--- config.mk ---
export PLATFORM = ihp-sg13g2
export DESIGN_NAME = seven_segment_capture
export DESIGN_NICKNAME = d
export VERILOG_FILES = /design/src/rtl/seven_segment_capture.sv
export SDC_FILE = /design/constraint.sdc
export NUM_CORES = 1
export LEC_CHECK = 0
export ABC_CLOCK_PERIOD_IN_PS = 2900
export BUFFER_PORTS_ARGS = -buffer_cell sg13g2_buf_2
export CAP_MARGIN = 0
export CORE_MARGIN = 22
export CORE_UTILIZATION = 34
export DETAILED_ROUTE_END_ITERATION = 10
export PLACE_DENSITY = 0.52
export SLEW_MARGIN = 20
export SYNTH_ARGS = -nofsm -noshare
export SYNTH_HDL_FRONTEND = slang
export SYNTH_SLANG_ARGS = --single-unit
--- constraint.sdc ---
create_clock -name clk_core -period 2.9 [get_ports clk_core]
set_input_delay 0.725 -clock clk_core [delete_from_list [all_inputs] [get_ports clk_core]]
set_output_delay 0.725 -clock clk_core [all_outputs]
set_load 0.05 [all_outputs]
--- src/rtl/seven_segment_capture.sv ---
// Captures minutes/seconds from a multiplexed, active-low seven-segment display bus.
// Digits are debounced by a run-length counter and assembled into a four-slot frame.
module seven_segment_capture #(
    parameter int unsigned STABLE_CNT = 1
) (
    input  logic        clk_core,
    input  logic        rst_n,
    input  logic [10:0] seven_segment_display_i,
    output logic [5:0]  min_o,
    output logic [5:0]  sec_o,
    output logic        valid_o,
    output logic        err_o
);

    localparam logic [0:0] ST_SYNC    = 1'b0;
    localparam logic [0:0] ST_COLLECT = 1'b1;
    localparam logic [3:0] STABLE_4   = 4'(STABLE_CNT);

    // Returns {legal, digit}; legal=0 for any pattern outside the ten digits.
    function automatic logic [4:0] seg_decode(input logic [6:0] seg);
        logic [4:0] res;
        case (seg)
            7'b0000001: res = 5'b1_0000;
            7'b1001111: res = 5'b1_0001;
            7'b0010010: res = 5'b1_0010;
            7'b0000110: res = 5'b1_0011;
            7'b1001100: res = 5'b1_0100;
            7'b0100100: res = 5'b1_0101;
            7'b0100000: res = 5'b1_0110;
            7'b0001111: res = 5'b1_0111;
            7'b0000000: res = 5'b1_1000;
            7'b0000100: res = 5'b1_1001;
            default:    res = 5'b0_0000;
        endcase
        return res;
    endfunction

    logic [10:0]     smp_r;
    logic [10:0]     prev_r;
    logic [3:0]      cnt_r;
    logic [0:0]      state_r;
    logic [3:0]      mask_r;
    logic [3:0][3:0] dig_r;

    logic            same_s;
    logic [3:0]      cnt_s;
    logic            hit_s;
    logic [3:0]      sel_s;
    logic            blank_s;
    logic            onehot_s;
    logic            bad_anode_s;
    logic [4:0]      dec_s;
    logic            accept_s;
    logic            seg_err_s;
    logic            good_s;

    logic [0:0]      state_n;
    logic [3:0]      mask_n;
    logic [3:0][3:0] dig_n;
    logic [5:0]      min_n;
    logic [5:0]      sec_n;
    logic            valid_n;
    logic            err_n;
    logic [6:0]      min_calc_s;
    logic [6:0]      sec_calc_s;

    // Run-length of the registered sample and acceptance/error qualification.
    always_comb begin
        same_s = (smp_r == prev_r);
        if (!same_s) begin
            cnt_s = 4'd1;
        end else if (cnt_r == 4'd15) begin
            cnt_s = 4'd15;
        end else begin
            cnt_s = cnt_r + 4'd1;
        end
        // A saturated run repeating 15 must not re-accept every cycle.
        hit_s       = (cnt_s == STABLE_4) && !(same_s && (cnt_r == 4'd15));
        sel_s       = ~smp_r[10:7];
        blank_s     = (smp_r[10:7] == 4'b1111);
        onehot_s    = $onehot(sel_s);
        bad_anode_s = !blank_s && !onehot_s && (cnt_s == 4'd1);
        dec_s       = seg_decode(smp_r[6:0]);
        accept_s    = hit_s && onehot_s;
        seg_err_s   = accept_s && !dec_s[4];
        good_s      = accept_s && dec_s[4];
    end

    // Frame assembly: slot bit i of the mask corresponds to anode bit 7+i being low.
    always_comb begin
        state_n    = state_r;
        mask_n     = mask_r;
        dig_n      = dig_r;
        min_n      = min_o;
        sec_n      = sec_o;
        valid_n    = 1'b0;
        err_n      = bad_anode_s | seg_err_s;
        min_calc_s = 7'd0;
        sec_calc_s = 7'd0;
        if (good_s) begin
            if (state_r == ST_SYNC) begin
                if (sel_s == 4'b1000) begin
                    dig_n[3] = dec_s[3:0];
                    mask_n   = 4'b1000;
                    state_n  = ST_COLLECT;
                end else begin
                    state_n = ST_SYNC;
                end
            end else if ((mask_r & sel_s) != 4'b0000) begin
                err_n = 1'b1;
                if (sel_s == 4'b1000) begin
                    dig_n[3] = dec_s[3:0];
                    mask_n   = 4'b1000;
                end else begin
                    mask_n  = 4'b0000;
                    state_n = ST_SYNC;
                end
            end else begin
                for (int i = 0; i < 4; i++) begin
                    if (sel_s[i]) begin
                        dig_n[i] = dec_s[3:0];
                    end else begin
                        dig_n[i] = dig_r[i];
                    end
                end
                mask_n = mask_r | sel_s;
                if (mask_n == 4'b1111) begin
                    min_calc_s = 7'(dig_n[3]) * 7'd10 + 7'(dig_n[2]);
                    sec_calc_s = 7'(dig_n[1]) * 7'd10 + 7'(dig_n[0]);
                    mask_n     = 4'b0000;
                    state_n    = ST_SYNC;
                    if ((min_calc_s <= 7'd63) && (sec_calc_s <= 7'd63)) begin
                        min_n   = min_calc_s[5:0];
                        sec_n   = sec_calc_s[5:0];
                        valid_n = 1'b1;
                    end else begin
                        err_n = 1'b1;
                    end
                end else begin
                    state_n = ST_COLLECT;
                end
            end
        end else begin
            state_n = state_r;
        end
    end

    // Input sampling and stability counter.
    always_ff @(posedge clk_core or negedge rst_n) begin
        if (!rst_n) begin
            smp_r  <= 11'h7FF;
            prev_r <= 11'h7FF;
            cnt_r  <= 4'd0;
        end else begin
            smp_r  <= seven_segment_display_i;
            prev_r <= smp_r;
            cnt_r  <= cnt_s;
        end
    end

    // Frame state and registered outputs.
    always_ff @(posedge clk_core or negedge rst_n) begin
        if (!rst_n) begin
            state_r <= ST_SYNC;
            mask_r  <= 4'b0000;
            dig_r   <= '0;
            min_o   <= 6'd0;
            sec_o   <= 6'd0;
            valid_o <= 1'b0;
            err_o   <= 1'b0;
        end else begin
            state_r <= state_n;
            mask_r  <= mask_n;
            dig_r   <= dig_n;
            min_o   <= min_n;
            sec_o   <= sec_n;
            valid_o <= valid_n;
            err_o   <= err_n;
        end
    end

endmodule

==> flow_summary.yaml <==
routing:
  ant_nets: 0
  dr.first_iter.drc_count: 106
  wl_metal2_um: 5900
  viasPerCell: 6.48
  wl_metal4_um: 352
  wl_metal3_um: 5200
  wl_um: 11500
  vias: 2864
  drc_errors: 0
  detail_route.first_pass.iterations: 4
  detail_route.wl_per_cell_um: 26.0
grt:
  grt_pass1_wl_um: 19100
  grt_pass1_vias: 3099
  grt_overflow: 0
  grtUsageTotal_pct: 4.98
  grt_max_degree: 17
  antenna_found_initial: 0
timing:
  rsz0062_at_grt: "false"
  max_slew.worst_pin.slew_ns: 0.396
  finalMaxSlewViolations: 0
  clock_skew_ns: 0.0126
  fmax_mhz: 399
  timing.final.crit_period_ns: 2.50
  finalHoldViolations: 0
  setup_viol: 0
  timing.final.ws_setup_ns: 0.395
  setup_tns_ns: 0
  relSlewSlack_pct: 84.2
  period_share_pct: 86.4
  drv_fanout: 1
outcome:
  outcome: "finished, violations left"
  violations: "fanout limit"
logic_synthesis:
  synth_top_area_share_pct: 45.5
  syn_avg_cell_area_um2: 16.4
  syn_area_mm2: 0.00657
  yosysTopAreaCell: "dfrbpq_1"
  ys_ff_latch: 61
  ys_types: 33
  ys_top_cells_by_area: "dfrbpq_1 (45%), mux2_1 (8.3%), o21ai_1 (4.6%)"
  seq_area_frac_synth_pct: 45.5
  ys.flop_type: "dfrbpq_1"
  synth_nets: 414
  yosysWarningCount: 1
  synth_cells: 401
clock_tree:
  clkSinkCount: 61
  htreeDepth: 4
  cts_tree: "built"
  post_cts_resize_count: 0
  cts.reportedPaths.clkPinSlew_ns: 0.03
  clock_latency_ns: 0.29
  numCtsBuffers: 17
  cts_hold_buffers: 0
  postCtsSetupRepairBufs: 0
  cts_buffer_depth: 2
  clockRootBuffer: "buf_8"
critical_path:
  end_kind: "flip-flop"
  start_kind: "flip-flop"
  r2r-end: "sec_o[0]"
  cp-startpoint: "smp_r[6]"
  cp.arrival_ns: 2.68
  critPathKind: "reg2reg"
  r2r-start: "smp_r[6]"
  cp_max_fo: 8
  worstSetupEndpoint: "sec_o[0]"
  reg2regPathDepth: 12
  critPathRequiredTime_ns: 3.07
  rrSetupSlack_ns: 0.40
floorplanning:
  dieHeight_um: 183
  design.die.area_mm2: 0.0335
  coreArea_mm2: 0.0189
  pin_count: 27
  start_util_pct: 34.8
  nWellTaps: 0
  die-width_um: 183
  rows: 36
pwr:
  ir_drop_mv: 7.67
  p_leak_nw: 761
  power_density_mw_per_mm2: 328
  total_power_mw: 2.43
place:
  postPlaceCellArea_mm2: 0.00665
  io_buffers: 26
  place.gp.congestion: 0.498
  place_hpwl_um: 8840
  place_ws_ns: 0.395
layout:
  final_common_cell: "dfrbpq_1"
  fill_cells: 1179
  final_layout_size_suffix_gt1_share_pct: 11.5
  stdcell_area_mm2: 0.00742
  diodes: 0
  syn_to_final_growth_pct: 12.9
  nNetsFinal: 454
  layout_common_cells: "dfrbpq_1 (61), o21ai_1 (33), mux2_1 (30)"
min_path:
  hold_class: "reg2reg"
job:
  max-cap-violations: 0
-- power breakdown --
group	total, mW	internal [mW]	switching (mW)
clock	1.14	0.827	0.308
sequential	1.17	1.16	0.0146
combinational	0.125	0.0510	0.0738
total	2.43	2.03	0.397
-- final cells by class --
cell class	instances	area (um^2)	area share, %
multi-input combinational	282	3090	41.7
clock buffer	17	749	10.1
sequential	61	2990	40.3
clock inverter	3	16.3	0.220
inverter	26	142	1.91
timing repair buffer	53	432	5.82
-- routing by layer --
layer	share of wire, %	track usage (%)
Metal5	0.21	0
Metal3	45	8.01
Metal4	3.1	0.121
Metal2	51	12.3
-- flip-flops by register name, summed over array words and instances, names as in the netlist, 4 cells and up --
name    cells
dig_r      16
smp_r      11
sec_o       6
cnt_r       4
mask_r      4
min_o       6
prev_r     11
-- cells in the mapped netlist (all sizes together) (11+ instances only) --
| library cell | instances |
|---|---|
| xnor2 | 18 |
| a22oi | 15 |
| dfrbpq | 61 |
| a21oi | 27 |
| nand2 | 23 |
| nor3 | 11 |
| mux2 | 30 |
| inv | 26 |
| xor2 | 13 |
| buf | 32 |
| nor2 | 29 |
| nand3 | 14 |
| o21ai | 33 |
-- worst min-delay path by stage --
stage                 to  cells after the start  slack (ns)  startpoint
6_report       prev_r[6]                      0        0.21    smp_r[6]
2_1_floorplan  prev_r[7]                      0        0.19    smp_r[7]
4_1_cts        prev_r[6]                      0        0.21    smp_r[6]
5_1_grt        prev_r[6]                      0        0.22    smp_r[6]
3_3_place_gp   prev_r[6]                      0        0.19    smp_r[6]
3_5_place_dp   prev_r[6]                      0        0.20    smp_r[6]
-- logic make-up after synthesis --
| family | share of synthesized area [%] |
|---|---|
| multiplexers | 8.28 |
| buffers and inverters | 7.51 |
| flip-flops | 45.5 |
| AO/OA/AOI/OAI | 14.3 |
| AND/OR/NAND/NOR | 17.6 |
| XOR/XNOR | 6.85 |
-- critical path: stages (launching register included) --
cell      delay [ns]
dfrbpq_1        0.17
buf_1           0.14
nand3b_1        0.08
o21ai_1         0.10
a221oi_1        0.28
buf_1           0.22
a21oi_1         0.21
or2_1           0.15
a221oi_1        0.34
nor2_2          0.13
nor4_2          0.18
buf_1           0.20
mux2_1          0.19
-- stage by stage --
| step | hold slack (ns) | std cells | util, % |
|---|---|---|---|
| after floorplan | 0.191 | 401 | - |
| after global placement | 0.195 | 422 | 35.2 |
| after detailed placement | 0.202 | 422 | 35.2 |
| after CTS | 0.210 | 442 | 39.3 |
| after global routing | 0.225 | 442 | 39.3 |
| final | 0.207 | 442 | 39.3 |
Note: power is estimated with default switching activity, not from simulation.
